This run uses the ASAP7 PDK with modified .lib files. The gates' delay, capacitance and power values were changed, so the results differ from those of the original ASAP7. The other PDK files (.lef, .gds, wire RC) are unchanged.

**src/rtl/tulip_dsp_pkg.sv**
```systemverilog
// Shared constants and types for the tulip DSP pipeline.
package tulip_dsp_pkg;

  localparam int C_ADC_DWIDTH = 24;

  typedef enum logic [1:0] {
    ST_RUN    = 2'd0,
    ST_DRAIN  = 2'd1,
    ST_SWITCH = 2'd2
  } switch_state_t;

endpackage

```
**src/rtl/tulip_path_switch_if.sv**
```systemverilog
// Stream bundle around the path switch: upstream, per-chain and downstream valid/ready.
interface tulip_path_switch_if
  import tulip_dsp_pkg::*;
#(
  parameter int G_DWIDTH    = C_ADC_DWIDTH,
  parameter int G_NUM_PATHS = 2
);
  logic [G_DWIDTH-1:0]             din;
  logic                            din_valid;
  logic                            din_ready;
  logic [G_DWIDTH-1:0]             chain_din;
  logic [G_NUM_PATHS-1:0]          chain_din_valid;
  logic [G_NUM_PATHS-1:0]          chain_din_ready;
  logic [G_NUM_PATHS*G_DWIDTH-1:0] chain_dout;
  logic [G_NUM_PATHS-1:0]          chain_dout_valid;
  logic [G_NUM_PATHS-1:0]          chain_dout_ready;
  logic [G_DWIDTH-1:0]             dout;
  logic                            dout_valid;
  logic                            dout_ready;

  modport master (
    output din, din_valid, chain_din_ready, chain_dout, chain_dout_valid, dout_ready,
    input  din_ready, chain_din, chain_din_valid, chain_dout_ready, dout, dout_valid
  );

  modport slave (
    input  din, din_valid, chain_din_ready, chain_dout, chain_dout_valid, dout_ready,
    output din_ready, chain_din, chain_din_valid, chain_dout_ready, dout, dout_valid
  );
endinterface

```
**src/rtl/tulip_inflight_counter.sv**
```systemverilog
// Saturating up/down count of samples outstanding inside the active chain.
module tulip_inflight_counter #(
  parameter int G_MAX = 64,
  localparam int CNTW = $clog2(G_MAX + 1)
) (
  input  logic clk,
  input  logic reset,
  input  logic clear,
  input  logic inc,
  input  logic dec,
  output logic full,
  output logic empty
);
  localparam logic [CNTW-1:0] C_MAX  = CNTW'(G_MAX);
  localparam logic [CNTW-1:0] C_ZERO = CNTW'(0);
  localparam logic [CNTW-1:0] C_ONE  = CNTW'(1);

  logic [CNTW-1:0] r_count;

  // count register; simultaneous inc and dec cancel
  always_ff @(posedge clk) begin
    if (reset || clear) begin
      r_count <= C_ZERO;
    end else if (inc && !dec && (r_count != C_MAX)) begin
      r_count <= r_count + C_ONE;
    end else if (dec && !inc && (r_count != C_ZERO)) begin
      r_count <= r_count - C_ONE;
    end else begin
      r_count <= r_count;
    end
  end

  assign full  = (r_count == C_MAX);
  assign empty = (r_count == C_ZERO);
endmodule

```
**src/rtl/tulip_path_switch.sv**
```systemverilog
// Glitch-free selector among G_NUM_PATHS processing chains: stalls input and drains
// the active chain before moving to a new path, with an optional drain timeout.
module tulip_path_switch
  import tulip_dsp_pkg::*;
#(
  parameter int G_DWIDTH        = C_ADC_DWIDTH,
  parameter int G_NUM_PATHS     = 2,
  parameter int G_MAX_INFLIGHT  = 64,
  parameter int G_DRAIN_TIMEOUT = 4096,
  parameter int G_RESET_PATH    = 0,
  localparam int SELW = $clog2(G_NUM_PATHS)
) (
  input  logic            clk,
  input  logic            reset,
  input  logic            enable,
  input  logic [SELW-1:0] path_sel,
  output logic [SELW-1:0] active_path,
  output logic            switch_busy,
  output logic            drain_timeout,
  tulip_path_switch_if.slave bus
);
  localparam int TMRW = (G_DRAIN_TIMEOUT > 1) ? $clog2(G_DRAIN_TIMEOUT) : 1;
  localparam bit                C_TMR_EN     = (G_DRAIN_TIMEOUT != 0);
  localparam logic [TMRW-1:0]   C_TMR_LAST   = TMRW'(G_DRAIN_TIMEOUT - 1);
  localparam logic [TMRW-1:0]   C_TMR_ZERO   = TMRW'(0);
  localparam logic [TMRW-1:0]   C_TMR_ONE    = TMRW'(1);
  localparam logic [SELW-1:0]   C_RESET_PATH = SELW'(G_RESET_PATH);
  localparam logic [SELW:0]     C_NUM_PATHS  = (SELW + 1)'(G_NUM_PATHS);

  switch_state_t   r_state, w_state_nxt;
  logic [SELW-1:0] r_active, w_active_nxt;
  logic [SELW-1:0] r_pending, w_pending_nxt;
  logic [TMRW-1:0] r_timer, w_timer_nxt;
  logic            r_busy;
  logic            r_timeout;
  logic            w_timeout_set;
  logic            w_sel_change;
  logic            w_go;
  logic            w_full;
  logic            w_empty;
  logic [G_DWIDTH-1:0] w_chain_dout [G_NUM_PATHS];

  // out-of-range requests never count as a change
  assign w_sel_change = ({1'b0, path_sel} < C_NUM_PATHS) && (path_sel != r_active);
  assign w_go = (r_state == ST_RUN) && enable && !reset && !w_full && !w_sel_change;

  for (genvar g = 0; g < G_NUM_PATHS; g++) begin : g_split
    assign w_chain_dout[g] = bus.chain_dout[g*G_DWIDTH +: G_DWIDTH];
  end

  tulip_inflight_counter #(
    .G_MAX (G_MAX_INFLIGHT)
  ) u_inflight (
    .clk   (clk),
    .reset (reset || !enable),
    .clear (w_timeout_set),
    .inc   (bus.din_valid && bus.din_ready),
    .dec   (bus.dout_valid && bus.dout_ready),
    .full  (w_full),
    .empty (w_empty)
  );

  // zero-latency routing; only the active path sees valid/ready
  always_comb begin
    bus.chain_din        = bus.din;
    bus.chain_din_valid  = {G_NUM_PATHS{1'b0}};
    bus.chain_dout_ready = {G_NUM_PATHS{1'b0}};
    bus.chain_din_valid[r_active]  = bus.din_valid && w_go;
    bus.chain_dout_ready[r_active] = bus.dout_ready;
    bus.din_ready  = bus.chain_din_ready[r_active] && w_go;
    bus.dout       = w_chain_dout[r_active];
    bus.dout_valid = bus.chain_dout_valid[r_active];
  end

  // next-state logic for RUN/DRAIN/SWITCH
  always_comb begin
    w_state_nxt   = r_state;
    w_active_nxt  = r_active;
    w_pending_nxt = r_pending;
    w_timer_nxt   = r_timer;
    w_timeout_set = 1'b0;
    case (r_state)
      ST_RUN: begin
        if (w_sel_change) begin
          w_pending_nxt = path_sel;
          w_timer_nxt   = C_TMR_ZERO;
          w_state_nxt   = ST_DRAIN;
        end else begin
          w_state_nxt = ST_RUN;
        end
      end
      ST_DRAIN: begin
        w_timer_nxt = r_timer + C_TMR_ONE;
        if (w_empty) begin
          w_state_nxt = ST_SWITCH;
        end else if (C_TMR_EN && (r_timer == C_TMR_LAST)) begin
          w_state_nxt   = ST_SWITCH;
          w_timeout_set = 1'b1;
        end else begin
          w_state_nxt = ST_DRAIN;
        end
      end
      ST_SWITCH: begin
        w_active_nxt = r_pending;
        w_timer_nxt  = C_TMR_ZERO;
        w_state_nxt  = ST_RUN;
      end
      default: begin
        w_timer_nxt = C_TMR_ZERO;
        w_state_nxt = ST_RUN;
      end
    endcase
  end

  // state and status registers; enable low acts exactly like reset
  always_ff @(posedge clk) begin
    if (reset || !enable) begin
      r_state   <= ST_RUN;
      r_active  <= C_RESET_PATH;
      r_pending <= C_RESET_PATH;
      r_timer   <= C_TMR_ZERO;
      r_busy    <= 1'b0;
      r_timeout <= 1'b0;
    end else begin
      r_state   <= w_state_nxt;
      r_active  <= w_active_nxt;
      r_pending <= w_pending_nxt;
      r_timer   <= w_timer_nxt;
      r_busy    <= (w_state_nxt != ST_RUN);
      r_timeout <= r_timeout | w_timeout_set;
    end
  end

  assign active_path   = r_active;
  assign switch_busy   = r_busy;
  assign drain_timeout = r_timeout;
endmodule

```
**src/flat_wrapper.sv**
```systemverilog
// flat-port wrapper written by rule: the top's interface ports become plain ports
module tulip_path_switch_flat import tulip_dsp_pkg::*;
#(
  parameter int G_DWIDTH        = C_ADC_DWIDTH,
  parameter int G_NUM_PATHS     = 2,
  parameter int G_MAX_INFLIGHT  = 64,
  parameter int G_DRAIN_TIMEOUT = 4096,
  parameter int G_RESET_PATH    = 0,
  localparam int SELW = $clog2(G_NUM_PATHS)
)
  (clk, reset, enable, path_sel, active_path, switch_busy, drain_timeout, bus_din, bus_din_valid, bus_chain_din_ready, bus_chain_dout, bus_chain_dout_valid, bus_dout_ready, bus_din_ready, bus_chain_din, bus_chain_din_valid, bus_chain_dout_ready, bus_dout, bus_dout_valid);
  tulip_path_switch_if #(.G_DWIDTH(G_DWIDTH), .G_NUM_PATHS(G_NUM_PATHS)) bus_i ();
  input  logic clk;
  input  logic reset;
  input  logic enable;
  input  logic [SELW-1:0] path_sel;
  output logic [SELW-1:0] active_path;
  output logic switch_busy;
  output logic drain_timeout;
  input wire logic [$bits(bus_i.din)-1:0] bus_din;
  input wire logic [$bits(bus_i.din_valid)-1:0] bus_din_valid;
  input wire logic [$bits(bus_i.chain_din_ready)-1:0] bus_chain_din_ready;
  input wire logic [$bits(bus_i.chain_dout)-1:0] bus_chain_dout;
  input wire logic [$bits(bus_i.chain_dout_valid)-1:0] bus_chain_dout_valid;
  input wire logic [$bits(bus_i.dout_ready)-1:0] bus_dout_ready;
  output wire logic [$bits(bus_i.din_ready)-1:0] bus_din_ready;
  output wire logic [$bits(bus_i.chain_din)-1:0] bus_chain_din;
  output wire logic [$bits(bus_i.chain_din_valid)-1:0] bus_chain_din_valid;
  output wire logic [$bits(bus_i.chain_dout_ready)-1:0] bus_chain_dout_ready;
  output wire logic [$bits(bus_i.dout)-1:0] bus_dout;
  output wire logic [$bits(bus_i.dout_valid)-1:0] bus_dout_valid;
  assign bus_i.din = bus_din;
  assign bus_i.din_valid = bus_din_valid;
  assign bus_i.chain_din_ready = bus_chain_din_ready;
  assign bus_i.chain_dout = bus_chain_dout;
  assign bus_i.chain_dout_valid = bus_chain_dout_valid;
  assign bus_i.dout_ready = bus_dout_ready;
  assign bus_din_ready = bus_i.din_ready;
  assign bus_chain_din = bus_i.chain_din;
  assign bus_chain_din_valid = bus_i.chain_din_valid;
  assign bus_chain_dout_ready = bus_i.chain_dout_ready;
  assign bus_dout = bus_i.dout;
  assign bus_dout_valid = bus_i.dout_valid;
  tulip_path_switch #(.G_DWIDTH(G_DWIDTH), .G_NUM_PATHS(G_NUM_PATHS), .G_MAX_INFLIGHT(G_MAX_INFLIGHT), .G_DRAIN_TIMEOUT(G_DRAIN_TIMEOUT), .G_RESET_PATH(G_RESET_PATH)) u_core (.clk(clk), .reset(reset), .enable(enable), .path_sel(path_sel), .active_path(active_path), .switch_busy(switch_busy), .drain_timeout(drain_timeout), .bus(bus_i));
endmodule
```
**config.mk**
```make
export PLATFORM = asap7
export DESIGN_NAME = tulip_path_switch_flat
export DESIGN_NICKNAME = d
export VERILOG_FILES = /design/src/rtl/tulip_dsp_pkg.sv /design/src/rtl/tulip_path_switch_if.sv /design/src/rtl/tulip_inflight_counter.sv /design/src/rtl/tulip_path_switch.sv /design/src/flat_wrapper.sv
export SDC_FILE = /design/constraint.sdc
export NUM_CORES = 1
export LEC_CHECK = 0
export BUFFER_PORTS_ARGS = -buffer_cell BUFx2_ASAP7_75t_R
export CORE_MARGIN = 1.5
export CORE_UTILIZATION = 40
export CORNER = TC
export CTS_CLUSTER_SIZE = 28
export DETAILED_ROUTE_END_ITERATION = 16
export PLACE_DENSITY = 0.77
export SETUP_SLACK_MARGIN = 50.0
export SYNTH_ARGS = -nofsm -noshare
export SYNTH_HDL_FRONTEND = slang
export SYNTH_HIERARCHICAL = 1
export SYNTH_MINIMUM_KEEP_SIZE = 0
export SYNTH_SLANG_ARGS = --single-unit
export TC_NLDM_LIB_FILES = /design/modified/asap7sc7p5t_AO_RVT_TT_nldm_211120.lib /design/modified/asap7sc7p5t_INVBUF_RVT_TT_nldm_220122.lib /design/modified/asap7sc7p5t_OA_RVT_TT_nldm_211120.lib /design/modified/asap7sc7p5t_SIMPLE_RVT_TT_nldm_211120.lib /design/modified/asap7sc7p5t_SEQ_RVT_TT_nldm_220123.lib
```
**constraint.sdc**
```tcl
# times in ps, capacitances in fF
create_clock -name clk -period 595 [get_ports clk]
set_input_delay 59.5 -clock clk [delete_from_list [all_inputs] [get_ports clk]]
set_output_delay 59.5 -clock clk [all_outputs]
set_load 10 [all_outputs]
```
**asap7_excerpts/config.mk**
```make
# From asap7/config.mk (excerpt)
# The design's config.mk overrides what is set with ?=.
export DONT_USE_CELLS          = *x1p*_ASAP7* *xp*_ASAP7*
export DONT_USE_CELLS          += SDF* ICG*
export MIN_ROUTING_LAYER       ?= M2
export MIN_CLK_ROUTING_LAYER   ?= M4
export MAX_ROUTING_LAYER       ?= M7
```
**asap7_excerpts/tech.lef**
```lef
# From asap7/lef/asap7_tech_1x_201209.lef (excerpt)
LAYER M2
  TYPE ROUTING ;
  DIRECTION HORIZONTAL ;
  WIDTH 0.018 ;
  PITCH 0.045 0.036 ;
END M2
LAYER M3
  TYPE ROUTING ;
  DIRECTION VERTICAL ;
  PITCH 0.036 ;
  WIDTH 0.018 ;
END M3
LAYER M4
  TYPE ROUTING ;
  DIRECTION HORIZONTAL ;
  PITCH 0.048 ;
  WIDTH 0.024 ;
END M4
LAYER M5
  TYPE ROUTING ;
  DIRECTION VERTICAL ;
  PITCH 0.048 ;
  WIDTH 0.024 ;
END M5
LAYER M6
  TYPE ROUTING ;
  DIRECTION HORIZONTAL ;
  PITCH 0.064 ;
  WIDTH 0.032 ;
END M6
LAYER M7
  TYPE ROUTING ;
  DIRECTION VERTICAL ;
  PITCH 0.064 ;
  WIDTH 0.032 ;
  TYPE ROUTING ;
  DIRECTION VERTICAL ;
END M7
# From asap7/lef/asap7sc7p5t_28_R_1x_220121a.lef (excerpt)
SITE asap7sc7p5t
  CLASS CORE ;
  SIZE 0.054 BY 0.270 ;
END asap7sc7p5t
```
**asap7_excerpts/setRC.tcl**
```tcl
# From asap7/setRC.tcl (excerpt)
# Resistance in kohm and capacitance in fF, per um of wire. Final timing uses extracted values instead.
set_layer_rc -layer M2 -resistance 4.62311E-02 -capacitance 1.84542E-01
set_layer_rc -layer M3 -resistance 3.63251E-02 -capacitance 1.53955E-01
set_layer_rc -layer M4 -resistance 2.03083E-02 -capacitance 1.89434E-01
set_layer_rc -layer M5 -resistance 1.93005E-02 -capacitance 1.71593E-01
set_layer_rc -layer M6 -resistance 1.18619E-02 -capacitance 1.76146E-01
set_layer_rc -layer M7 -resistance 1.25311E-02 -capacitance 1.47030E-01
set_wire_rc -signal -resistance 3.23151E-02 -capacitance 1.73323E-01
set_wire_rc -clock -resistance 5.13971E-02 -capacitance 1.44549E-01
```
**asap7_excerpts/modified/cells.lib**
```liberty
/* modified .lib (not the original values) */
/* Excerpt of the modified library that the flow read. It holds, for a selection of cell families,
   the type with the most instances after synthesis (run 1). Some cells of the worst setup path
   after layout (run 1) are included. Some of that path's arcs have their delay table, with only the
   index points near the path's slews and loads. Of an arc's conditions, only those that set its
   delay on the path are kept. The other tables are samples, cut to their first index points. Units
   and nominal conditions, the same in each file, are given once. Everything else is left out. */
/* /design/modified/asap7sc7p5t_AO_RVT_TT_nldm_211120.lib (modified) */
library (asap7sc7p5t_AO_RVT_TT_nldm_211120) {
  delay_model : table_lookup;
  capacitive_load_unit (1,ff);
  leakage_power_unit : "1pW";
  time_unit : "1ps";
  voltage_unit : "1V";
  input_threshold_pct_fall : 50;
  input_threshold_pct_rise : 50;
  nom_voltage : 0.7;
  output_threshold_pct_fall : 50;
  output_threshold_pct_rise : 50;
  slew_lower_threshold_pct_fall : 10;
  slew_lower_threshold_pct_rise : 10;
  slew_upper_threshold_pct_fall : 90;
  slew_upper_threshold_pct_rise : 90;
  lu_table_template (delay_template_7x7_x1) {
    variable_1 : input_net_transition;
    variable_2 : total_output_net_capacitance;
  }
  power_lut_template (power_template_7x7_x1) {
    variable_1 : input_transition_time;
    variable_2 : total_output_net_capacitance;
  }
  cell (AO21x1_ASAP7_75t_R) {
    area : 0.08748;
    leakage_power () {
      value : 214.759;
    }
    pin (Y) {
      direction : output;
      function : "(A1 * A2) + (B)";
      max_capacitance : 46.08;
      timing () {
        related_pin : "A1";
        timing_sense : positive_unate;
        timing_type : combinational;
        cell_rise (delay_template_7x7_x1) {
          index_1 ("80, 160, 320");
          index_2 ("0.72, 1.44, 2.88");
          values ( \
            "23.2429, 26.151, 31.3643", \
            "28.4364, 31.4966, 36.7808", \
            "34.6072, 37.9813, 43.5325" \
          );
        }
      }
      internal_power () {
        related_pin : "B";
        when : "(!A1 * !A2)";
        rise_power (power_template_7x7_x1) {
          index_1 ("5, 10");
          index_2 ("0.72, 1.44, 2.88");
          values ( \
            "0.082879, 0.0862033, 0.0889249", \
            "0.0794678, 0.0826043, 0.085426" \
          );
        }
      }
    }
    pin (A1) {
      direction : input;
      capacitance : 0.561585;
      rise_capacitance : 0.561585;
      fall_capacitance : 0.552954;
    }
    pin (A2) {
      direction : input;
      capacitance : 0.57572;
      rise_capacitance : 0.57572;
      fall_capacitance : 0.575306;
    }
    pin (B) {
      direction : input;
      capacitance : 0.576444;
      rise_capacitance : 0.570155;
      fall_capacitance : 0.576444;
    }
  }
}
/* /design/modified/asap7sc7p5t_INVBUF_RVT_TT_nldm_220122.lib (modified) */
library (asap7sc7p5t_INVBUF_RVT_TT_nldm_211120) {
  lu_table_template (delay_template_7x7_x1) {
    variable_1 : input_net_transition;
    variable_2 : total_output_net_capacitance;
  }
  cell (BUFx2_ASAP7_75t_R) {
    area : 0.0729;
    leakage_power () {
      value : 233.288;
    }
    pin (Y) {
      direction : output;
      function : "A";
      max_capacitance : 92.16;
      timing () {
        related_pin : "A";
        timing_sense : positive_unate;
        timing_type : combinational;
        cell_rise (delay_template_7x7_x1) {
          index_1 ("5, 10, 20");
          index_2 ("1.44, 2.88, 5.76");
          values ( \
            "25.5373, 30.5371, 39.5468", \
            "28.2179, 33.1127, 42.2875", \
            "33.0895, 38.0174, 46.9873" \
          );
        }
      }
    }
    pin (A) {
      direction : input;
      capacitance : 0.400709;
      rise_capacitance : 0.400709;
      fall_capacitance : 0.400672;
    }
  }
  cell (INVx1_ASAP7_75t_R) {
    area : 0.04374;
    leakage_power () {
      value : 89.5279;
    }
    pin (Y) {
      direction : output;
      function : "!A";
      max_capacitance : 46.08;
      timing () {
        related_pin : "A";
        timing_sense : negative_unate;
        timing_type : combinational;
        cell_rise (delay_template_7x7_x1) {
          index_1 ("80, 160");
          index_2 ("11.52, 23.04");
          values ( \
            "72.4965, 114.418", \
            "98.673, 143.227" \
          );
        }
      }
    }
    pin (A) {
      direction : input;
      capacitance : 0.446348;
      rise_capacitance : 0.446348;
      fall_capacitance : 0.446146;
    }
  }
}
/* /design/modified/asap7sc7p5t_OA_RVT_TT_nldm_211120.lib (modified) */
library (asap7sc7p5t_OA_RVT_TT_nldm_211120) {
  lu_table_template (delay_template_7x7_x1) {
    variable_1 : input_net_transition;
    variable_2 : total_output_net_capacitance;
  }
  cell (OAI21x1_ASAP7_75t_R) {
    area : 0.11664;
    leakage_power () {
      value : 337.605;
    }
    pin (Y) {
      direction : output;
      function : "(!A1 * !A2) + (!B)";
      max_capacitance : 46.08;
      timing () {
        related_pin : "A1";
        timing_sense : negative_unate;
        timing_type : combinational;
        cell_rise (delay_template_7x7_x1) {
          index_1 ("5, 10");
          index_2 ("0.72, 1.44");
          values ( \
            "8.67854, 11.0724", \
            "9.95282, 12.3707" \
          );
        }
      }
    }
    pin (A1) {
      direction : input;
      capacitance : 0.845424;
      rise_capacitance : 0.845424;
      fall_capacitance : 0.833758;
    }
    pin (A2) {
      direction : input;
      capacitance : 0.723898;
      rise_capacitance : 0.723898;
      fall_capacitance : 0.723841;
    }
    pin (B) {
      direction : input;
      capacitance : 0.950524;
      rise_capacitance : 0.948898;
      fall_capacitance : 0.950524;
    }
  }
}
/* /design/modified/asap7sc7p5t_SIMPLE_RVT_TT_nldm_211120.lib (modified) */
library (asap7sc7p5t_SIMPLE_RVT_TT_nldm_211120) {
  lu_table_template (delay_template_7x7_x1) {
    variable_1 : input_net_transition;
    variable_2 : total_output_net_capacitance;
  }
  power_lut_template (power_template_7x7_x1) {
    variable_1 : input_transition_time;
    variable_2 : total_output_net_capacitance;
  }
  cell (AND2x2_ASAP7_75t_R) {
    area : 0.08748;
    leakage_power () {
      value : 437.375;
    }
    pin (Y) {
      direction : output;
      function : "(A * B)";
      max_capacitance : 92.16;
      internal_power () {
        related_pin : "B";
        rise_power (power_template_7x7_x1) {
          index_1 ("5, 10, 20");
          index_2 ("1.44, 2.88");
          values ( \
            "0.0998053, 0.104324", \
            "0.0978775, 0.102346", \
            "0.0944051, 0.0969986" \
          );
        }
      }
    }
    pin (A) {
      direction : input;
      capacitance : 0.44466;
      rise_capacitance : 0.44466;
      fall_capacitance : 0.432495;
    }
    pin (B) {
      direction : input;
      capacitance : 0.484216;
      rise_capacitance : 0.483943;
      fall_capacitance : 0.484216;
    }
  }
  cell (AND4x1_ASAP7_75t_R) {
    area : 0.10206;
    pin (Y) {
      direction : output;
      function : "(A * B * C * D)";
      max_capacitance : 46.08;
      timing () {
        related_pin : "D";
        timing_sense : positive_unate;
        timing_type : combinational;
        cell_rise (delay_template_7x7_x1) {
          index_1 ("10, 20, 40, 80");
          index_2 ("0.72, 1.44");
          values ( \
            "29.887, 33.9638", \
            "31.4143, 35.4844", \
            "33.9631, 38.087", \
            "37.7942, 41.9968" \
          );
        }
      }
    }
    pin (A) {
      direction : input;
      capacitance : 0.54705;
      rise_capacitance : 0.545986;
      fall_capacitance : 0.54705;
    }
    pin (B) {
      direction : input;
      capacitance : 0.508319;
      rise_capacitance : 0.508319;
      fall_capacitance : 0.497875;
    }
    pin (C) {
      direction : input;
      capacitance : 0.50536;
      rise_capacitance : 0.50536;
      fall_capacitance : 0.493203;
    }
    pin (D) {
      direction : input;
      capacitance : 0.522357;
      rise_capacitance : 0.522357;
      fall_capacitance : 0.510418;
    }
  }
  cell (MAJx2_ASAP7_75t_R) {
    area : 0.13122;
    leakage_power () {
      value : 538.796;
    }
    pin (Y) {
      direction : output;
      function : "(A * B) + (A * C) + (B * C)";
      max_capacitance : 92.16;
      timing () {
        related_pin : "C";
        timing_sense : positive_unate;
        timing_type : combinational;
        when : "(!A * B)";
        cell_fall (delay_template_7x7_x1) {
          index_1 ("40, 80, 160");
          index_2 ("1.44, 2.88");
          values ( \
            "49.7094, 54.4956", \
            "60.2655, 65.2733", \
            "74.8439, 80.3566" \
          );
        }
      }
    }
    pin (A) {
      direction : input;
      capacitance : 0.430285;
      rise_capacitance : 0.430023;
      fall_capacitance : 0.430285;
    }
    pin (B) {
      direction : input;
      capacitance : 0.811951;
      rise_capacitance : 0.805514;
      fall_capacitance : 0.811951;
    }
    pin (C) {
      direction : input;
      capacitance : 0.690487;
      rise_capacitance : 0.690487;
      fall_capacitance : 0.689888;
    }
  }
  cell (NAND2x1_ASAP7_75t_R) {
    area : 0.08748;
    leakage_power () {
      value : 154.188;
    }
    pin (Y) {
      direction : output;
      function : "(!A) + (!B)";
      max_capacitance : 46.08;
      timing () {
        related_pin : "A";
        timing_sense : negative_unate;
        timing_type : combinational;
        cell_rise (delay_template_7x7_x1) {
          index_1 ("5, 10, 20");
          index_2 ("0.72, 1.44, 2.88");
          values ( \
            "14.5279, 18.6778, 26.7719", \
            "16.9295, 21.2156, 29.2827", \
            "22.051, 26.2563, 34.4233" \
          );
        }
      }
    }
    pin (A) {
      direction : input;
      capacitance : 0.821852;
      rise_capacitance : 0.821852;
      fall_capacitance : 0.791796;
    }
    pin (B) {
      direction : input;
      capacitance : 0.821975;
      rise_capacitance : 0.82074;
      fall_capacitance : 0.821975;
    }
  }
  cell (NOR2x1_ASAP7_75t_R) {
    area : 0.08748;
    leakage_power () {
      value : 189.565;
    }
    pin (Y) {
      direction : output;
      function : "(!A * !B)";
      max_capacitance : 46.08;
      timing () {
        related_pin : "A";
        timing_sense : negative_unate;
        timing_type : combinational;
        cell_rise (delay_template_7x7_x1) {
          index_1 ("5, 10, 20");
          index_2 ("1.44, 2.88");
          values ( \
            "15.8294, 23.068", \
            "17.8276, 25.1039", \
            "21.3716, 28.687" \
          );
        }
      }
    }
    pin (A) {
      direction : input;
      capacitance : 0.75102;
      rise_capacitance : 0.722807;
      fall_capacitance : 0.75102;
    }
    pin (B) {
      direction : input;
      capacitance : 0.762885;
      rise_capacitance : 0.762885;
      fall_capacitance : 0.761033;
    }
  }
  cell (OR2x2_ASAP7_75t_R) {
    area : 0.08748;
    pin (Y) {
      direction : output;
      function : "(A) + (B)";
      max_capacitance : 92.16;
      timing () {
        related_pin : "B";
        timing_sense : positive_unate;
        timing_type : combinational;
        cell_rise (delay_template_7x7_x1) {
          index_1 ("10, 20");
          index_2 ("1.44, 2.88");
          values ( \
            "17.0363, 20.0436", \
            "19.9511, 22.8792" \
          );
        }
      }
    }
    pin (A) {
      direction : input;
      capacitance : 0.526986;
      rise_capacitance : 0.515276;
      fall_capacitance : 0.526986;
    }
    pin (B) {
      direction : input;
      capacitance : 0.541595;
      rise_capacitance : 0.541595;
      fall_capacitance : 0.540341;
    }
  }
  cell (OR3x1_ASAP7_75t_R) {
    area : 0.08748;
    leakage_power () {
      value : 132.374;
    }
    pin (Y) {
      direction : output;
      function : "(A) + (B) + (C)";
      max_capacitance : 46.08;
    }
    pin (A) {
      direction : input;
      capacitance : 0.615169;
      rise_capacitance : 0.615169;
      fall_capacitance : 0.612988;
    }
    pin (B) {
      direction : input;
      capacitance : 0.575184;
      rise_capacitance : 0.563413;
      fall_capacitance : 0.575184;
    }
    pin (C) {
      direction : input;
      capacitance : 0.575482;
      rise_capacitance : 0.562612;
      fall_capacitance : 0.575482;
    }
  }
  cell (XNOR2x2_ASAP7_75t_R) {
    area : 0.16038;
    leakage_power () {
      value : 473.074;
    }
    pin (Y) {
      direction : output;
      function : "(A * B) + (!A * !B)";
      max_capacitance : 92.16;
      timing () {
        related_pin : "A";
        timing_sense : positive_unate;
        timing_type : combinational;
        when : "B";
        cell_rise (delay_template_7x7_x1) {
          index_1 ("5, 10, 20");
          index_2 ("1.44, 2.88, 5.76");
          values ( \
            "18.5456, 21.6754, 27.0504", \
            "19.5234, 22.6529, 28.0289", \
            "21.4274, 24.5464, 29.9024" \
          );
        }
      }
    }
    pin (A) {
      direction : input;
      capacitance : 0.778124;
      rise_capacitance : 0.774714;
      fall_capacitance : 0.778124;
    }
    pin (B) {
      direction : input;
      capacitance : 0.752278;
      rise_capacitance : 0.752278;
      fall_capacitance : 0.668616;
    }
  }
}
/* /design/modified/asap7sc7p5t_SEQ_RVT_TT_nldm_220123.lib (modified) */
library (asap7sc7p5t_SEQ_RVT_TT_nldm_220123) {
  lu_table_template (delay_template_7x7) {
    variable_1 : input_net_transition;
    variable_2 : total_output_net_capacitance;
  }
  power_lut_template (passive_power_template_7x1) {
    variable_1 : input_transition_time;
  }
  cell (DFFHQNx1_ASAP7_75t_R) {
    area : 0.2916;
    leakage_power () {
      value : 487.042;
    }
    pin (QN) {
      direction : output;
      function : "IQN";
      max_capacitance : 46.08;
      timing () {
        related_pin : "CLK";
        timing_sense : non_unate;
        timing_type : rising_edge;
        cell_fall (delay_template_7x7) {
          index_1 ("40, 80");
          index_2 ("5.76, 11.52");
          values ( \
            "102.517, 128.329", \
            "112.203, 138.004" \
          );
        }
      }
    }
    pin (CLK) {
      direction : input;
      capacitance : 0.360799;
      rise_capacitance : 0.360595;
      fall_capacitance : 0.360799;
      internal_power () {
        when : "(!D * !QN)";
        fall_power (passive_power_template_7x1) {
          index_1 ("5, 10, 20");
          values ( \
            "0.372994, 0.370763, 0.366929" \
          );
        }
      }
    }
    pin (D) {
      direction : input;
      capacitance : 0.424705;
      rise_capacitance : 0.424705;
      fall_capacitance : 0.422337;
    }
    ff (IQN,IQNN) {
      clocked_on : "CLK";
      next_state : "!D";
    }
  }
}
```
The following results are with the modified .lib, not the original.
== Use of the excerpt's cells after synthesis (run 1) ==
{| class="wikitable"
|+ Instances and area
! library cell !! count !! total area (µm²)
|-
| AND2x2 || 41 || 3.587
|-
| AO21x1 || 36 || 3.149
|-
| BUFx2 || 32 || 2.333
|-
| DFFHQNx1 || 25 || 7.290
|-
| INVx1 || 24 || 1.050
|-
| OR3x1 || 13 || 1.137
|-
| OAI21x1 || 9 || 1.050
|-
| AND4x1 || 8 || 0.816
|-
| NOR2x1 || 8 || 0.700
|-
| NAND2x1 || 7 || 0.612
|-
| OR2x2 || 6 || 0.525
|-
| XNOR2x2 || 2 || 0.321
|-
| MAJx2 || 1 || 0.131
|-
| types not in the excerpt (25) || 75 || 9.827
|-
| total || 287 || 32.528
|}

== Slew, load and delay along the final worst setup path (run 1) ==
Extracted parasitics: loads include the wires, and delays are computed at the effective capacitance, not at the whole load.

* Kind: reg-to-reg
* Launch clock arrival: 72.0 ps

{| class="wikitable"
|+ Arcs
! library cell !! timing arc !! transitions !! input wire delay (ps) !! input slew (ps) !! fanout !! load (fF) !! cell delay (ps) !! arrival at the output (ps)
|-
| DFFHQNx1 || CLK -> QN || rise -> fall || 0.0 || 58.9 || 18 || 10.39 || 127.0 || 199.0
|-
| INVx1 || A -> Y || fall -> rise || 1.9 || 109.7 || 31 || 20.41 || 113.3 || 314.3
|-
| AO21x1 || A1 -> Y || rise -> rise || 4.8 || 187.1 || 2 || 1.14 || 31.3 || 350.4
|-
| AND2x2 || B -> Y || rise -> rise || 0.1 || 14.7 || 4 || 2.59 || 24.7 || 375.2
|-
| INVx1 || A -> Y || rise -> fall || 0.2 || 16.6 || 6 || 4.16 || 19.5 || 394.9
|-
| AND2x2 || B -> Y || fall -> fall || 0.4 || 30.2 || 13 || 10.21 || 41.8 || 437.2
|-
| MAJx2 || C -> Y || fall -> fall || 1.7 || 41.4 || 2 || 1.45 || 50.1 || 488.9
|-
| NOR2x1 || A -> Y || fall -> rise || 0.1 || 19.0 || 2 || 2.30 || 25.3 || 514.3
|-
| AND4x1 || D -> Y || rise -> rise || 0.3 || 32.5 || 1 || 0.74 || 33.1 || 547.7
|-
| OR2x2 || B -> Y || rise -> rise || 0.1 || 15.2 || 1 || 0.51 || 16.6 || 564.4
|}

* Arrival: 564.5 ps
* Required time: 655.1 ps
* Path slack: 90.7 ps

The following results are with the modified .lib, not the original.
==> summary.txt, run 1 <==
Status
  • Outcome: finished clean

Timing
  • Final period utilization: 0.848
  • Actual slew at the worst max-slew pin: 187 ps
  • Number of failing hold endpoints at the final stage: 0
  • Clock period minus final worst setup slack: 504 ps
  • Final TNS setup: 0 ps
  • Maximum clock skew at final layout: 7.22 ps
  • Number of pins exceeding their max-slew limit in the final report: 0
  • RSZ-0062 raised after global routing: false
  • Max-slew headroom at the worst pin: 0.415
  • Final number of setup-violating endpoints: 0
  • Worst Hold Slack: about 7.0 ps
  • Max frequency: 1980 MHz

Route
  • Detailed-routing wirelength on M2: between 300 and 400 um
  • DR DRC count: 0
  • Number of nets with antenna violations after detailed routing: 0
  • Amount of wire on M4 after detailed routing: around 110 um
  • Average wire length per cell after detail routing: 1.93 um
  • Total number of vias: 2,612
  • Number of vias per cell: 6.53
  • Uppermost layer routed: M6
  • M3 routed wirelength: 306 um
  • Final routed wirelength across all metal layers: 771 um
  • First-pass detailed-route iteration total: 2
  • Detailed Route Iter0 Violations: 35

Yosys
  • Count of mapped cells out of synthesis: 287
  • Synth Register Bits: 25
  • Netlist Area Pre-Place: 32.5 um2
  • Most used standard cell by instance count after synthesis: AND2x2
  • Cell taking the most area after synthesis: DFFHQNx1
  • Number of different library cells in the post-synthesis netlist: 38
  • Primary flip-flop cell chosen by synthesis mapping: DFFHQNx1
  • Post-synthesis xor/xnor area fraction: 0.0255
  • YS warnings: 34
  • Adder and majority gate portion of the synthesized area: 0.00403
  • Fraction of the mapped netlist area in simple logic gates: 0.310
  • Share of async-settable or async-resettable flops after synthesis: 0
  • Main area contributors after synthesis: DFFHQNx1, AND2x2, AO21x1
  • Commonest cells in the netlist: AND2x2, AO21x1, BUFx2
  • Area share of the largest cell type after synthesis: 0.224
  • Total nets after synthesis: 369
  • Sequential cell area fraction in the yosys report: 0.224
  • Post-synthesis compound-gate area fraction: 0.270
  • Largest family of logic cells by synthesized area: simple AND/OR/NAND/NOR gates
  • Mean cell area of the mapped netlist: 0.113 um2

CTS
  • Clk sinks: 25
  • Clock latency reported for the late side of the worst-skew pair: 73 ps
  • Clock-pin slew on the worst setup and hold paths: 59 ps
  • Number of CTS-inserted buffers: 3
  • Post-CTS setup buffer count: 0
  • TritonCTS clock tree: built
  • CTS HTree Levels: 1
  • Maximum number of buffers from clock root to sink: 2
  • Clock Tree Root: BUFx2
  • Quantity of hold-fixing buffers added after cts: 0
  • Number of instances resized during post-cts repair: 0

Power and ir drop
  • Largest voltage drop on the vdd net: 872 uV
  • Power per standard cell area: about 2600 nW/um2
  • Static leakage: about 70 nW

Cells and area
  • Fraction of final layout cells sized beyond drive strength 1: 0.509
  • Relative area change from synthesis to final layout: 15.5%
  • Number of filler instances in the final layout: 409
  • Diode count: 0
  • Number of nets in the final layout: 419

Floorplan
  • CORE AREA: around 77 um2
  • Die span in x: 12.0 um
  • Row cnt: 32
  • Full die area: 144 um2
  • Effective utilization at floorplan: 0.420
  • IO Pins: around 140
  • Die span in y: approximately 12 um

Global route
  • Gr usage total: 0.0623
  • Maximum number of pins on one net before global-route repair: 32
  • Via count of the first global-routing pass: 2,381
  • Total overflow reported by the global router: 0
  • Global-route wire length before repair: 1.21 mm

Worst setup path
  • Highest cell delay on the worst timing path: 127 ps
  • Slowest CP cell: DFFHQNx1
  • CP Class: reg -> reg
  • Category of the worst setup path capture point: flop
  • Cell depth of the worst flop-to-flop path: 9
  • Arrival time worst endpoint: roughly 560 ps
  • Critical Path RT: 655 ps
  • Crit path cell chain: INVx1 > AO21x1 > AND2x2 > INVx1 > AND2x2 > MAJx2 > NOR2x1 > AND4x1 > OR2x2
  • Setup crit start kind: flop
  • CP max FO: 31

Run
  • Maximum Capacitance Violations: 0

Place
  • Dpl hpwl: 623 um
  • Final Wtd Congestion: 0.546
  • PortBufs: 90

Hold path
  • Cell depth of the worst min-delay path: 3
  • Hold/Removal Path Class: in -> reg
==> cell type report <==
| type | count | area, um2 | share of cell area |
|---|---|---|---|
| Clock buffer | 4 | 0.656 | 0.0175 |
| Multi-Input combinational cell | 190 | 19.8 | 0.528 |
| Timing Repair Buffer | 91 | 6.71 | 0.179 |
| Tap cell | 64 | 1.87 | 0.0497 |
| Sequential cell | 25 | 7.29 | 0.194 |
| Inverter | 26 | 1.21 | 0.0322 |
==> critical path: cells and delay by family, from the launching register on <==
family	cells	cell delay [ps]
simple gates	5	142
buf+inv	2	133
flops	1	127
fa+ha+maj	1	50
compound gates	1	31
==> flip-flops by register name (all words and copies together), names as in the netlist <==
register,flops
u_core/u_inflight/r_count,7
u_core/drain_timeout,1
u_core/r_timer,12
u_core/r_pending,1
u_core/active_path,1
u_core/switch_busy,1
u_core/r_state,2
==> metrics by stage <==
stage	utilization	cell area, um2	total power [mW]	setup WS, ps	std cells
after floorplan	-	32.5	0.0728	162	287
after global placement	0.476	36.9	0.0694	124	396
after detailed placement	0.476	36.9	0.0697	113	396
after CTS	0.485	37.6	0.0974	91.6	400
after global routing	0.485	37.6	0.0998	68.9	400
final	0.485	37.6	0.0969	90.7	400
==> power by group <==
group          total, mW  switching [mW]  internal [mW]
Combinational     0.0346          0.0225         0.0120
Sequential        0.0336         0.00102         0.0326
Clock             0.0287          0.0134         0.0153
Total             0.0969          0.0369         0.0599
==> placed cells by master (no fill, tap or decap) <==
master and instances:
NAND2x2 1, INVx2 1, OA21x2 9, AO31x2 2
AND2x2 41, NAND3x1 2, AND4x1 8, INVx1 24
XOR2x1 1, NAND2x1 7, OR4x2 2, OAI21x1 9
XOR2x2 1, BUFx24 1, NOR3x1 1, NOR2x1 8
XNOR2x2 2, XNOR2x1 1, AOI21x1 6, BUFx6f 1
BUFx2 93, AND4x2 3, AOI211x1 5, OA211x2 5
INVx5 1, AO22x1 3, AND3x1 5, MAJx2 1
OR5x1 4, AOI221x1 1, OR3x1 13, OR4x1 3
OR2x2 6, AO21x1 36, AOI22x1 3, DFFHQNx1 25
AND5x2 1
==> path summary, 6_finish.rpt <==
kind                            slack (ps)                           end                 start
worst max-delay path                    91  u_core/u_inflight/r_count[6]    u_core/active_path
worst max register to register          91  u_core/u_inflight/r_count[6]    u_core/active_path
worst min-delay path                     7              u_core/r_pending                 reset
worst min register to register          60          u_core/drain_timeout  u_core/drain_timeout
==> routing by layer <==
layer / vias up / global-route usage
M1: 1051 / -
M2: 1344 / 0.154
M3: 164 / 0.107
M4: 39 / 0.0284
M5: 14 / 0.0144
M6: 0 / 0.00383
M7: - / 0
==> logic make-up after synthesis <==
group | Yosys count
xor+xnor | 5
compound gates | 79
buf+inv | 72
fa+ha+maj | 1
flops | 25
simple gates | 105
Note: power is estimated with default switching activity, not from simulation.
==> inputs of run 2 (changes only) <==
--- a/config.mk
+++ b/config.mk
@@ -11,7 +11,7 @@
 export CORNER = TC
 export CTS_CLUSTER_SIZE = 28
 export DETAILED_ROUTE_END_ITERATION = 16
-export PLACE_DENSITY = 0.77
+export PLACE_DENSITY = 0.8
 export SETUP_SLACK_MARGIN = 50.0
 export SYNTH_ARGS = -nofsm -noshare
 export SYNTH_HDL_FRONTEND = slang
==> constraint.sdc (replaced) <==
# times in ps, capacitances in fF
create_clock -name clk -period 430 [get_ports clk]
set_input_delay 43 -clock clk [delete_from_list [all_inputs] [get_ports clk]]
set_output_delay 43 -clock clk [all_outputs]
set_load 10 [all_outputs]
The following results are with the modified .lib, not the original.
==> run 2 against run 1 <==
Critical path depth decreased by 5; cell area rose by 5.8%; clock power grew 41%; register-to-register slack lost 28 ps; largest power group unchanged; sequential share of layout area down 1.1 points; worst hold slack got worse by 1.8 ps; cell count rose by 3.5%; global-route usage decreased by 0.13 points; clock skew fell by 1.2 ps; utilization is 2.8 points higher.
==> summary.txt, run 2 (synthesized netlist as in run 1, its figures left out) <==
Status
  • Outcome: finished clean

Worst setup path
  • Startpoint of the most critical register-to-register path: u_core/active_path
  • CP max FO: 25
  • Category of the worst setup path capture point: primary output
  • Arrival time worst endpoint: 333 ps
  • Critical Path RT: 387 ps
  • Reg-to-Reg End: u_core/u_inflight/r_count[4]
  • CP Class: reg -> out
  • Highest cell delay on the worst timing path: about 99 ps
  • Crit path cell chain: BUFx6f > AND2x2 > AO21x1 > BUFx2
  • Internal reg-to-reg setup slack: 63 ps
  • Slowest CP cell: DFFHQNx1
  • Setup crit start kind: flop
  • Cell depth of the worst flop-to-flop path: 8

Floorplan
  • CORE AREA: 77.4 um2
  • Full die area: 144 um2
  • Row cnt: 32
  • Effective utilization at floorplan: 0.420
  • Die span in y: 12.0 um
  • IO Pins: 139
  • Die span in x: 12.0 um

Timing
  • Final TNS setup: 0 ps
  • RSZ-0062 raised after global routing: true
  • Number of pins exceeding their max-slew limit in the final report: 0
  • Max frequency: 2660 MHz
  • Final period utilization: 0.875
  • Actual slew at the worst max-slew pin: 105 ps
  • Maximum clock skew at final layout: 6.02 ps
  • Final number of setup-violating endpoints: 0
  • Clock period minus final worst setup slack: 376 ps
  • Max-slew headroom at the worst pin: 0.671
  • Number of failing hold endpoints at the final stage: 0

Route
  • Detailed Route Iter0 Violations: 30
  • Average wire length per cell after detail routing: 1.85 um
  • Number of vias per cell: 6.43
  • Final routed wirelength across all metal layers: 767 um
  • Number of nets with antenna violations after detailed routing: 0
  • DR DRC count: 0
  • Total number of vias: ~2,700
  • First-pass detailed-route iteration total: 2

Global route
  • Gr usage total: 0.0610
  • Total overflow reported by the global router: 0
  • Layer carrying the most global-route usage: M2
  • Global-route track usage on M4: 0.0273
  • Maximum number of pins on one net before global-route repair: 29
  • Grt M2 use: 0.149
  • M3 global-route usage: 0.107
  • Global-route wire length before repair: 1.19 mm
  • Via count of the first global-routing pass: ~2,400

Hold path
  • Start point of the worst min-delay path: path_sel
  • Hold/Removal Path Class: in -> reg
  • Cell depth of the worst min-delay path: 4
  • Worst Hold End: u_core/r_state[0]

Cells and area
  • Fraction of final layout cells sized beyond drive strength 1: 0.546
  • Relative area change from synthesis to final layout: 22.2%
  • Number of nets in the final layout: roughly 430
  • Largest registers ranked by flip-flop count: u_core/r_timer (12), u_core/u_inflight/r_count (7), u_core/r_state (2)
  • Diode count: 0
  • Finished layout cell area: 39.7 um2
  • Most used cells in the layout excluding fill and tap cells: BUFx2, AND2x2, AO21x1
  • Number of flip-flops under the largest register name: 12
  • Most common cell after layout, fill and taps aside: BUFx2
  • Number of filler instances in the final layout: 421
  • Reg with most FFs: u_core/r_timer
  • Final core utilization: 0.513

CTS
  • Clk sinks: 25
  • Maximum number of buffers from clock root to sink: 2
  • Clock-pin slew on the worst setup and hold paths: 59 ps
  • Clock Tree Root: BUFx2
  • Number of CTS-inserted buffers: 3
  • CTS HTree Levels: 1
  • Clock latency reported for the late side of the worst-skew pair: 74 ps
  • TritonCTS clock tree: built

Place
  • Final Wtd Congestion: between 0.5 and 0.6
  • PortBufs: 90
  • Dpl hpwl: 622 um
  • Placed cell areas: 37.6 um2

Power and ir drop
  • Power per standard cell area: 3460 nW/um2
  • Largest voltage drop on the vdd net: 1280 uV
  • Static leakage: between 80 and 90 nW

Run
  • Maximum Capacitance Violations: 0
-- run 2: final cells by class --
type / instances / area, um2 / area share
inverters: 26 / 1.25 / 0.0315
well taps: 64 / 1.87 / 0.0470
clock buffers: 4 / 0.656 / 0.0165
multi-input cells: 191 / 20.0 / 0.504
repair buffers: 104 / 8.66 / 0.218
flip-flops and latches: 25 / 7.29 / 0.183
-- run 2: worst max-delay path by stage --
| stage | end | from | cells after the start |
|---|---|---|---|
| detailed placement | u_core/u_inflight/r_count[6] | u_core/active_path | 9 |
| global route | bus_dout[17] | u_core/active_path | 4 |
| floorplan | u_core/u_inflight/r_count[4] | u_core/active_path | 11 |
| CTS | bus_chain_din_valid[0] | u_core/u_inflight/r_count[4] | 5 |
| finish | bus_dout[17] | u_core/active_path | 4 |
| global placement | u_core/u_inflight/r_count[6] | u_core/active_path | 9 |
-- run 2: metal layers --
metal	share of wire	routed length (um)
M3	0.41	318
M6	0	0
M5	0.038	29
M7	0	0
M4	0.12	93
M2	0.42	325
-- run 2: metrics by stage --
| stage | cells | hold WS, ps | worst slack, ps | total power, mW |
|---|---|---|---|---|
| 2_1_floorplan | 287 | 50.8 | 43.2 | 0.101 |
| 3_3_place_gp | 400 | 60.6 | 49.7 | 0.0966 |
| 3_5_place_dp | 400 | 61.7 | 44.9 | 0.0970 |
| 4_1_cts | 409 | 4.67 | 50.6 | 0.136 |
| 5_1_grt | 414 | 2.23 | 39.9 | 0.141 |
| 6_report | 414 | 5.21 | 53.9 | 0.137 |
-- run 2: critical path, delay by kind of cell (launching register included) --
family          cells  cell delay [ps]
buf+inv             2              108
simple gates        1               29
compound gates      1               18
flops               1               99
-- run 2: report_power, final --
group          internal (mW)  switching, mW  leakage, nW  total, mW
registers             0.0451       0.000852         11.6     0.0460
clock network         0.0212         0.0193         1.57     0.0405
logic                 0.0186         0.0323         67.1     0.0510
-- run 2: repair_timing --
item,4_1_cts,5_1_grt
gates resized for setup,5,9
endpoints found under the setup margin,33,31
pin swaps,0,3
setup buffers,2,4
endpoints found under the hold margin,3,0
hold buffers,3,0
cloned,0,1
==> inputs of run 3 (changes only) <==
--- a/config.mk
+++ b/config.mk
@@ -11,6 +11,7 @@
 export CORNER = TC
 export CTS_CLUSTER_SIZE = 28
 export DETAILED_ROUTE_END_ITERATION = 16
+export MAX_ROUTING_LAYER = M5
 export PLACE_DENSITY = 0.8
 export SETUP_SLACK_MARGIN = 50.0
 export SYNTH_ARGS = -nofsm -noshare
The following results are with the modified .lib, not the original.
==> run 3 against run 2 <==
Fmax grew 1.7%; wire length down 0.39%; cell count down 0.72%; critical endpoint is now bus_dout[4]; largest power group unchanged; sequential power about the same; via count is 2.4% lower; count of clock-buffer cells in the layout unchanged; utilization down 0.38 points.
==> summary.txt, run 3 (synthesized netlist as in run 1, its figures left out) <==
Floorplan
  • Full die area: 144 um2
  • CORE AREA: 77.4 um2
  • Row cnt: 32
  • IO Pins: between 100 and 150
  • Die span in y: 12.0 um
  • Effective utilization at floorplan: 0.420
  • Die span in x: 12.0 um

Route
  • Total number of vias: 2,596
  • Number of nets with antenna violations after detailed routing: 0
  • Detailed Route Iter0 Violations: 56
  • Average wire length per cell after detail routing: 1.86 um
  • DR DRC count: 0
  • Number of vias per cell: 6.32
  • Final routed wirelength across all metal layers: about 760 um
  • First-pass detailed-route iteration total: 4

Run
  • Maximum Capacitance Violations: 0

Cells and area
  • Relative area change from synthesis to final layout: 21.3%
  • Most used cells in the layout excluding fill and tap cells: BUFx2, AND2x2, AO21x1
  • Number of nets in the final layout: 430
  • Number of flip-flops under the largest register name: 12
  • Diode count: 0
  • Fraction of final layout cells sized beyond drive strength 1: 0.542
  • Largest registers ranked by flip-flop count: u_core/r_timer (12), u_core/u_inflight/r_count (7), u_core/r_state (2)
  • Final core utilization: 0.509
  • Finished layout cell area: 39.5 um2
  • Reg with most FFs: u_core/r_timer
  • Most common cell after layout, fill and taps aside: BUFx2

CTS
  • CTS HTree Levels: 1
  • Clock latency reported for the late side of the worst-skew pair: 72 ps
  • TritonCTS clock tree: built
  • Maximum number of buffers from clock root to sink: 2
  • Clock-pin slew on the worst setup and hold paths: slightly below 60 ps
  • Clk sinks: 25
  • Number of CTS-inserted buffers: 3
  • Clock Tree Root: BUFx2

Timing
  • Maximum clock skew at final layout: 4.97 ps
  • Number of pins exceeding their max-slew limit in the final report: 0
  • Final number of setup-violating endpoints: 0
  • Number of failing hold endpoints at the final stage: 0
  • Final period utilization: 0.860
  • RSZ-0062 raised after global routing: true
  • Final TNS setup: 0 ps
  • Actual slew at the worst max-slew pin: between 100 and 150 ps
  • Clock period minus final worst setup slack: 370 ps
  • Max-slew headroom at the worst pin: 0.667
  • Max frequency: 2700 MHz
  • Slack of the critical path: about 60 ps

Power and ir drop
  • Static leakage: 79.1 nW
  • Power per standard cell area: around 3400 nW/um2
  • Largest voltage drop on the vdd net: roughly 1200 uV

Global route
  • Gr usage total: 0.0799
  • Total overflow reported by the global router: 0
  • Global-route wire length before repair: 1.20 mm
  • Via count of the first global-routing pass: 2,427
  • Maximum number of pins on one net before global-route repair: 29

Place
  • Final Wtd Congestion: approximately 0.56
  • PortBufs: 90
  • Placed cell areas: 37.6 um2
  • Post-Place Worst Slack: 44.0 ps
  • Dpl hpwl: roughly 630 um

Worst setup path
  • Critical Path RT: 387 ps
  • Setup crit start kind: flop
  • Category of the worst setup path capture point: primary output
  • CP max FO: 25
  • Arrival time worst endpoint: between 300 and 400 ps
  • CP Class: reg -> out

Hold path
  • Hold/Removal Path Class: in -> reg

Status
  • Outcome: finished clean
[run 3: cell count changes in the layout (fill, tap and decap cells not counted)]
cell | previous run | this run
INVx2 | 4 | 3
BUFx3 | 8 | 3
DFFHQNx2 | 0 | 1
AND2x2 | 41 | 40
BUFx6f | 10 | 7
INVx1 | 21 | 22
BUFx2 | 87 | 91
BUFx12f | 1 | 2
BUFx4f | 1 | 2
DFFHQNx1 | 25 | 24
[run 3: per-layer routing]
metal | part of all wire | wire length (um) | track usage | vias to the layer above
M7 | 0 | 0 | - | -
M1 | - | - | - | 1073
M4 | 0.12 | 89 | 0.0281 | 59
M3 | 0.41 | 311 | 0.108 | 157
M6 | 0 | 0 | - | 0
M5 | 0.038 | 29 | 0.0153 | 0
M2 | 0.44 | 333 | 0.149 | 1307
[run 3: cell type report]
type | count | area (um2)
fill | 405 | 38.0
multi-input combinational | 190 | 19.9
timing repair buffer | 102 | 8.46
sequential | 25 | 7.30
tap | 64 | 1.87
inverter | 26 | 1.24
clock buffer | 4 | 0.656
[run 3: power by group]
part,internal (mW),switching [mW]
logic,0.0179,0.0322
registers,0.0451,0.000826
clock network,0.0212,0.0187
[run 3: final timing paths]
kind | startpoint | to | slack (ps) | cells after the start
min reg2reg | u_core/drain_timeout | u_core/drain_timeout | 58 | 1
min | path_sel | u_core/r_state[0] | 6 | 4
max reg2reg | u_core/active_path | u_core/u_inflight/r_count[3] | 64 | 9
max | u_core/active_path | bus_dout[4] | 60 | 4
[run 3: critical path, stage by stage (launching register included)]
cell and delay [ps]:
DFFHQNx2 109, BUFx12f 49, AND2x2 24, AO21x1 17, BUFx2 52
[run 3: repair_timing]
action,4_1_cts,5_1_grt
hold endpoints to repair,3,0
gates resized for setup,4,8
hold buffers,3,0
setup buffers,3,1
endpoints found under the setup margin,30,30
pin swaps,0,1
[run 3: per-stage QoR]
step	power, mW	std cells	hold WS (ps)
final	0.136	411	6.17
after global placement	0.0966	400	60.6
after detailed placement	0.0971	400	60.6
after floorplan	0.101	287	50.8
after CTS	0.136	410	6.01
after global routing	0.140	411	4.25
